## src/rtl/aibnd_clkgate_seq.sv

```systemverilog
// Gate/ungate sequencer for the aibnd NOR clock gate (clkout = ~(clk | en)).
// Every output is a posedge flop, so en only moves while clk is high and the NOR output is already low.
module aibnd_clkgate_seq #(
    parameter int DRAIN_CYC = 4,
    parameter int WAKE_CYC  = 2,
    parameter int CNT_W     = 4
) (
    input  logic       clk,
    input  logic       reset,
    input  logic       clk_req,
    input  logic       force_on,
    output logic       en,
    output logic       clk_ack,
    output logic       busy,
    output logic [1:0] state,
    input  logic       vccl_aibnd,
    input  logic       vssl_aibnd
);

    localparam logic [1:0] S_OFF   = 2'b00;
    localparam logic [1:0] S_WAKE  = 2'b01;
    localparam logic [1:0] S_ON    = 2'b10;
    localparam logic [1:0] S_DRAIN = 2'b11;

    // A zero settle time is treated as a single cycle.
    localparam int WAKE_N  = (WAKE_CYC  < 1) ? 1 : WAKE_CYC;
    localparam int DRAIN_N = (DRAIN_CYC < 1) ? 1 : DRAIN_CYC;
    localparam logic [CNT_W-1:0] WAKE_T  = CNT_W'(WAKE_N - 1);
    localparam logic [CNT_W-1:0] DRAIN_T = CNT_W'(DRAIN_N - 1);

    logic             req;
    logic [1:0]       state_nx;
    logic [CNT_W-1:0] cnt;
    logic [CNT_W-1:0] cnt_nx;
    logic             en_nx;
    logic             ack_nx;
    logic             busy_nx;
    logic             unused_supply;

    assign req           = clk_req | force_on;
    assign unused_supply = vccl_aibnd ^ vssl_aibnd;

    always_ff @(posedge clk) begin
        if (reset) begin
            state   <= S_OFF;
            cnt     <= '0;
            en      <= 1'b1;
            clk_ack <= 1'b0;
            busy    <= 1'b0;
        end else begin
            state   <= state_nx;
            cnt     <= cnt_nx;
            en      <= en_nx;
            clk_ack <= ack_nx;
            busy    <= busy_nx;
        end
    end

    // WAKE always runs to completion; only DRAIN can be cancelled by a new request.
    always_comb begin
        state_nx = state;
        cnt_nx   = cnt;
        case (state)
            S_OFF: begin
                if (req) begin
                    state_nx = S_WAKE;
                    cnt_nx   = '0;
                end
            end
            S_WAKE: begin
                if (cnt == WAKE_T) begin
                    state_nx = S_ON;
                    cnt_nx   = '0;
                end else begin
                    cnt_nx = cnt + CNT_W'(1);
                end
            end
            S_ON: begin
                if (!req) begin
                    state_nx = S_DRAIN;
                    cnt_nx   = '0;
                end
            end
            S_DRAIN: begin
                if (req) begin
                    state_nx = S_ON;
                    cnt_nx   = '0;
                end else if (cnt == DRAIN_T) begin
                    state_nx = S_OFF;
                    cnt_nx   = '0;
                end else begin
                    cnt_nx = cnt + CNT_W'(1);
                end
            end
            default: begin
                state_nx = S_OFF;
                cnt_nx   = '0;
            end
        endcase
    end

    always_comb begin
        en_nx   = (state_nx == S_OFF);
        ack_nx  = (state_nx == S_ON);
        busy_nx = (state_nx == S_WAKE) || (state_nx == S_DRAIN);
    end

endmodule

```

## config.mk

```make
export PLATFORM = asap7
export DESIGN_NAME = aibnd_clkgate_seq
export DESIGN_NICKNAME = d
export VERILOG_FILES = /design/src/rtl/aibnd_clkgate_seq.sv
export SDC_FILE = /design/constraint.sdc
export NUM_CORES = 1
export LEC_CHECK = 0
export ABC_CLOCK_PERIOD_IN_PS = 190
export BUFFER_PORTS_ARGS = -buffer_cell BUFx2_ASAP7_75t_R
export CORE_ASPECT_RATIO = 0.9
export CORE_UTILIZATION = 30
export CORNER = BC
export CTS_BUF_LIST = BUFx4_ASAP7_75t_R
export CTS_CLUSTER_SIZE = 40
export DETAILED_ROUTE_END_ITERATION = 6
export PLACE_DENSITY = 0.52
export SYNTH_ARGS = -nofsm -noshare
export SYNTH_HDL_FRONTEND = slang
export SYNTH_SLANG_ARGS = --single-unit
```

## constraint.sdc

```tcl
# times in ps, capacitances in fF
create_clock -name clk -period 190 [get_ports clk]
set_input_delay 28.5 -clock clk [delete_from_list [all_inputs] [get_ports clk]]
set_output_delay 28.5 -clock clk [all_outputs]
set_load 0.5 [all_outputs]
```

* Word-level counts from Yosys, hierarchy flattened
Cells that the tools add are included.
Storage, ports and cells: bits in registers 9, input bits 6, output and inout port bits 5, logic and storage cells 33
Operators by class: add/subtract/negate cells 1, equality and inequality tests 10, muxes and demuxes 12, bitwise operators 1, reduce and logical (&&, ||, !) cells 4
Operators with widths (number):
- 4-bit 2-to-1 mux | 5
- 4-bit one-hot mux with 4 select lines | 1
- 2-bit 2-to-1 mux | 5
- 2-bit equality test (second input constant) | 4
- 2-bit one-hot mux with 4 select lines | 1
- 4-bit by 1-bit adder with 4-bit output (second input constant) | 1
- 2-bit by 1-bit equality test with 1-bit output (second input constant) | 2
- 4-bit by 1-bit equality test with 1-bit output (second input constant) | 1
- 4-bit by 2-bit equality test with 1-bit output (second input constant) | 1
- 2-bit zero test | 2
- 2-bit inequality test (second input constant) | 2
- 2-bit AND reduction | 1
- 1-bit logical OR | 1
- 1-bit OR | 1

* Depth between registers and ports, before layout
Gate-level depths: netlist of run 1.
depth after elaboration 6, depth in mapped cells 5, mapped depth without buffers 4

* Least setup slack after synthesis of run 1
OpenSTA, ideal clock, no wires.
path type flip-flop to flip-flop, from register state[1], to register cnt[2], library setup time 15.4 ps, arrival time 125.8 ps, required time 174.6 ps, slack 48.8 ps, cell stages (with the launch flop) 6, buffers on the path 1, clock period less this slack 141.2 ps, cell sequence DFFHQNx1 BUFx6f OR3x1 AND4x2 AO21x1 AO32x1
On the way: word-level cells in the longest chain between the ends 3, elaborated cells on any way between the ends 8, classes of those cells eq/ne (5); mux (1); reduce/logical (2)
Ends and longest elaborated chain:
- start: declaration | line 15 | output logic [1:0] state,
- start signal: assignment | line 51 | state <= state_nx;
- 2-bit equality test / 2-bit zero test (equally long branches) | line 63 | case (state)
- 2-bit inequality test (no line)
- 2-bit AND reduction (no line)
- end signal: assignment | line 52 | cnt <= cnt_nx;
- end: declaration | line 33 | logic [CNT_W-1:0] cnt;
Parallel ways exist; a longest one is shown, timed or not. A chain may end at the register's enable or synchronous reset.

* Worst setup path in the final report of run 1
Ends and elaborated chain as after synthesis.

==> run metrics, run 1 <==
via count=454; syn_nets=57; I/O pins=11; All-Layer GR Usage=0.0347; H-tree levels=1; initial DRC count=5; Ys Warns=1; vias per inst=roughly 5.0; placed insts=87; worst skew pair latency=34 ps; FMAX=6560 MHz; CTS root buffer=BUFx4; Netlist cell types=19; Syn-to-layout area delta=25.2%; # nets final=68; Avg Inst Size Synth=around 0.12 sq um; Max Cap Viol=0; Longest Clk Path Bufs=2; cells after synthesis=approximately 50; post-CTS sizing=0; Critical Path AT=184 ps; Post-Syn Area=between 6 and 7 sq um; Antenna Nets Post-Route=0; WS Path Type=flop to flop; fillers=around 110; hold buffer count at CTS=0; # rows=15; Die Ht=6.29 um; first-pass GRT wire length=~170 um; # DRC=0; RSZ-0062 raised after global routing=no; GRT Residual Overflow=0; total core area=around 19 sq um; Reg clk slew, reported paths=9 ps; drt first pass iters=2; hold path cells=2; Worst Setup End Kind=flop; Worst EP required=about 220 ps; IO Port Bufs=8; die area=approximately 43 sq um; outcome=completed; critical path peak fanout=9; Yosys reg bits=8; Detail Placement HPWL=about 77 um; final WL=around 100 um; Peak VDD IR=4140 uV; WL per Instance=between 1 and 1.5 um; fin crit share=0.802; pin count of the biggest net entering global routing=10; worst-margin pin slew=between 50 and 60 ps; layout cell share with drive strength beyond 1=0.333; HP Class=input port to flop; clk_skew=~0.8 ps; Chip Width=between 6 and 7 um; Max-slew headroom=0.826; Final Non-Filler Cells=90; Final Core Density=0.403; Seq/Total Area, Yosys=0.381; vias in the first global route=431; n_diodes=0; CTS tree=built; gpl congestion=about 0.47; post-CTS setup buffers=0; CTS Sinks=8; CTS buffer count=3; Hold Vio Cnt, Final=0; final setup violation count=0; pwr/cell area=roughly 24000 mW/mm^2; Worst Setup Start Kind=flop; Starting Density=0.322; Slew Viols, Final=0; depth of the most critical reg-to-reg path=4; setup TNS=0 ps; Period minus WS final=between 150 and 200 ps; leakage=4.12 nW
-- cell usage in the layout, fill, tap and decap left out, types with 3 or more instances in the layout --
master,netlist,final
BUFx2,1,8
DFFHQNx1,8,8
AND4x1,3,3
BUFx4,0,3
NOR2x1,4,4
AO21x1,6,6
OA211x2,3,3
INVx1,8,8
-- worst paths after layout --
check	startpoint	end	slack [ps]
setup / recovery	state[1]	cnt[2]	38
hold / removal	reset	state[1]	4
setup reg to reg	state[1]	cnt[2]	38
hold reg to reg	cnt[2]	cnt[2]	54
-- metal layers --
layer	wire [um]	track usage
M2	43	0.0764
M3	38	0.0453
M4	9	0.0206
M5	7	0.0353
M6	0	0
M7	0	0
-- cells by family after synthesis --
family | Yosys count | synth area share
AOI/OAI and AO/OA | 16 | 0.276
and+or+nand+nor | 15 | 0.231
buffers and inverters | 12 | 0.112
DFF | 8 | 0.381
-- synthesized netlist by cell type (all sizes together) --
master,instances,share of area
NOR2,4,0.057
OA22,1,0.024
AO32,1,0.019
AO21,6,0.086
OA21,2,0.033
INV,10,0.076
OR3,2,0.029
AND3,1,0.014
NAND2,2,0.029
AND4,4,0.069
AOI21,1,0.019
DFFHQN,8,0.38
BUF,2,0.036
OR4,2,0.033
OA211,3,0.057
OAI21,2,0.038
-- power breakdown --
part	total [mW]	leakage (nW)	switching (mW)	internal, mW
logic	0.0436	2.61	0.0192	0.0244
registers	0.0839	1.29	0.0104	0.0735
clock network	0.0586	0.228	0.0211	0.0375
-- area by class of cell --
cell class                      count  area [sq um]  share of cell area
Multi-Input combinational cell     31          3.11               0.405
Sequential cell                     8          2.33               0.304
Inverter                           10         0.467              0.0608
Timing Repair Buffer                8         0.583              0.0760
Clock buffer                        3         0.306              0.0399
Tap cell                           30         0.875               0.114
-- flip-flops by register name, summed over array words and instances, names as in the netlist --
| register | flops |
|---|---|
| en | 1 |
| state | 2 |
| clk_ack | 1 |
| cnt | 4 |
-- critical path: stages, from the launching register on --
cell	delay [ps]
DFFHQNx1	57
OR3x1	35
AND4x2	20
AO21x1	16
AO32x1	21
-- metrics by stage --
step,hold WS [ps],total power [mW],setup WS [ps],instance area (sq um)
floorplan,23.2,0.122,48.8,6.12
global placement,40.7,0.130,33.2,7.36
detailed placement,40.4,0.129,34.8,7.36
CTS,3.99,0.188,38.0,7.67
global route,3.72,0.193,32.8,7.67
finish,3.90,0.186,37.6,7.67
Power figures use the tool's default switching activity.
==> run 2: changes to the inputs <==
Settings changed: ABC_AREA set to 1, ABC_CLOCK_PERIOD_IN_PS 190 to 155, PLACE_DENSITY 0.52 to 0.5.
Clock period 190 ps to 155 ps, I/O delays scaled along.
==> run 2 against run 1 <==
  * Critical path type is now flop to primary output
  * Sequential share of layout area down 8.4 points
  * Largest power group is now combinational cells
  * Clock skew increased by 0.12 ps
  * Global-route usage down 0.073 points
  * Critical path depth decreased by 1
  * Register-to-register slack got worse by 23 ps
==> run metrics, run 2 <==
outcome=completed; RSZ-0062 raised after global routing=no; top cells by area, synth=DFFHQNx1 (26%), OAI21x1 (12%), AOI21x1 (9.2%); most frequent cells in the layout=INVx1 (9), OAI21x1 (9), DFFHQNx1 (8), BUFx2 (8); H-tree levels=1 (unchanged); first-pass GRT wire length=226 um (+32%); Seq/Total Area, Yosys=0.261 (-0.120); Max Cap Viol=0 (unchanged); Syn-to-layout area delta=18.8%; hold path cells=2 (unchanged); Slew Viols, Final=0 (unchanged); area share of the largest cell type after synthesis=0.261 (-0.120); GRT Residual Overflow=0 (unchanged); leakage=6.25 nW (+52%); I/O pins=11 (unchanged); cell taking the most area after synthesis=DFFHQNx1; n_diodes=0 (unchanged); placed insts=113 (+30%); placed inst area=10.3 sq um (+40%); vias in the first global route=551 (+28%); Critical Path AT=119 ps (-65 ps); reg2reg start=cnt[1]; die area=55.6 sq um (+31%); hold buffer count at CTS=0 (unchanged); Yosys reg bits=8 (unchanged); via count=557 (+23%); pin count of the biggest net entering global routing=9 (-1); Final Non-Filler Cells=116 (+29%); critical path peak fanout=7 (-2); Die Ht=7.17 um (+14%); final setup violation count=0 (unchanged); All-Layer GR Usage=0.0340 (-0.000732); R2R Setup Slk=14 ps (-23 ps); fillers=154 (+35%); design area=10.6 sq um (+38%); Commonest cells post-synth=INVx1 (9), OAI21x1 (9), DFFHQNx1 (8); fin crit share=0.915; Worst R2R End=cnt[2]; gpl congestion=0.462 (-2.4%); worst-path cell chain=BUFx3 -> INVx3 -> BUFx2; CTS buffer count=3 (unchanged); pwr/cell area=38100 mW/mm^2 (+57%); HP Class=input port to flop; Period minus WS final=~140 ps; clk_skew=0.917 ps (+0.117 ps); Hold Vio Cnt, Final=0 (unchanged); Reg clk slew, reported paths=10 ps (about the same); Worst Setup Start Kind=flop; worst skew pair latency=35 ps (about the same); final WL=125 um (+25%); slowest stage delay, CP=35 ps (-22 ps); CTS tree=built; CTS root buffer=BUFx4; WL per Instance=1.08 um (-3.0%); Peak VDD IR=19600 uV (+370%); WHS Endpoint=cnt[2]; post-CTS setup buffers=0 (unchanged); Max-slew headroom=0.852 (+0.0263); Slowest-stage cell, CP=DFFHQNx1; # DRC=0 (unchanged); depth of the most critical reg-to-reg path=6 (+2); cells after synthesis=70 (+37%); CTS Sinks=8 (unchanged); min-delay src=reset; Worst Setup End Kind=primary output; # nets final=88 (+29%); IO Port Bufs=8 (unchanged); # rows=18 (+3); Largest Register=cnt; Largest register FFs=4 (unchanged); Antenna Nets Post-Route=0 (unchanged); layout cell share with drive strength beyond 1=0.388 (+0.0542); post-CTS sizing=0 (unchanged); top flop regs=cnt x4, state x2; Longest Clk Path Bufs=2 (unchanged); FFs w/ async S/R, synth=0 (unchanged); Netlist cell types=21 (+2); Worst EP required=132 ps (-89 ps); drt first pass iters=2 (unchanged); Detail Placement HPWL=103 um (+34%); ys flop type=DFFHQNx1; vias per inst=4.80 (-4.8%); initial DRC count=4 (-1); WS Path Type=flop to primary output; Ys Warns=1 (unchanged); worst-margin pin slew=47.2 ps (-8.42 ps); Chip Width=7.75 um (+15%); Starting Density=0.324 (+0.00195); setup TNS=0 ps (unchanged); total core area=27.6 sq um (+45%); Avg Inst Size Synth=0.127 sq um (+6.2%); Post-Syn Area=8.92 sq um (+46%); FMAX=roughly 7000 MHz; syn_nets=76 (+33%)
## run 2: cell types whose count changed after synthesis, sizes merged, moves of 2 or more
cell / previous run / this run
AND4: 4 / 0
AOI21: 1 / 7
INV: 10 / 14
OR4: 2 / 0
AO21: 6 / 3
OR3: 2 / 0
BUF: 2 / 4
OAI21: 2 / 9
AND2: 0 / 2
NAND2: 2 / 5
OA211: 3 / 0
NOR2: 4 / 11
NAND3: 0 / 4
## run 2: worst max-delay path by stage
stage	slack (ps)	from	to	cells past startpoint
after CTS	12	state[0]	state[0]	3
final	13	state[0]	state[0]	3
after global routing	7	state[0]	state[0]	3
after floorplan	13	cnt[0]	cnt[2]	6
after detailed placement	12	cnt[1]	cnt[2]	6
after global placement	13	cnt[1]	cnt[2]	6
## run 2: power breakdown
part | internal (mW) | switching [mW] | leakage [nW] | total, mW
clock | 0.0460 | 0.0268 | 0.228 | 0.0729
sequential | 0.112 | 0.0116 | 1.29 | 0.124
combinational | 0.0788 | 0.128 | 4.73 | 0.207
total | 0.237 | 0.166 | 6.25 | 0.403
## run 2: cells by family (layout without fill, tap and decap cells)
group                  count (synthesis)  count (layout)  synth area share
AND/OR/NAND/NOR                       23              23             0.317
AO/OA/AOI/OAI                         20              20             0.250
XOR/XNOR                               1               1            0.0180
buffers and inverters                 18              28             0.154
flip-flops                             8               8             0.261
## run 2: worst max-delay path: cells and delay by family, from the launching register on
family	cells	cell delay, ps
buf+inv	3	48
flops	1	35
## run 2: final cells by class
class / instances / area, sq um / share of cell area
sequential: 8 / 2.33 / 0.220
multi-input combinational: 44 / 5.22 / 0.492
timing repair buffer: 11 / 0.846 / 0.0798
inverter: 14 / 0.846 / 0.0798
clock buffer: 3 / 0.306 / 0.0289
tap: 36 / 1.05 / 0.0990
## run 2: stage by stage
step                      hold WS (ps)  setup slack [ps]  utilization  total power [mW]
final                             5.28              13.1        0.385             0.403
after global placement            42.4              12.9        0.374             0.337
after detailed placement          42.6              12.0        0.374             0.336
after CTS                         5.27              11.9        0.385             0.409
after global routing              5.59              7.00        0.385             0.420
after floorplan                   39.4              12.8            -             0.319
## run 2: layer usage
metal  routed length [um]  vias to the layer above  global-route usage  part of all wire
M7                      0                        -                   0                 0
M3                     52                       24              0.0546              0.42
M1                      -                      237                   -                 -
M5                      5                        0              0.0195             0.040
M2                     56                      289              0.0730              0.45
M6                      0                        0                   0                 0
M4                     10                        7              0.0227             0.080
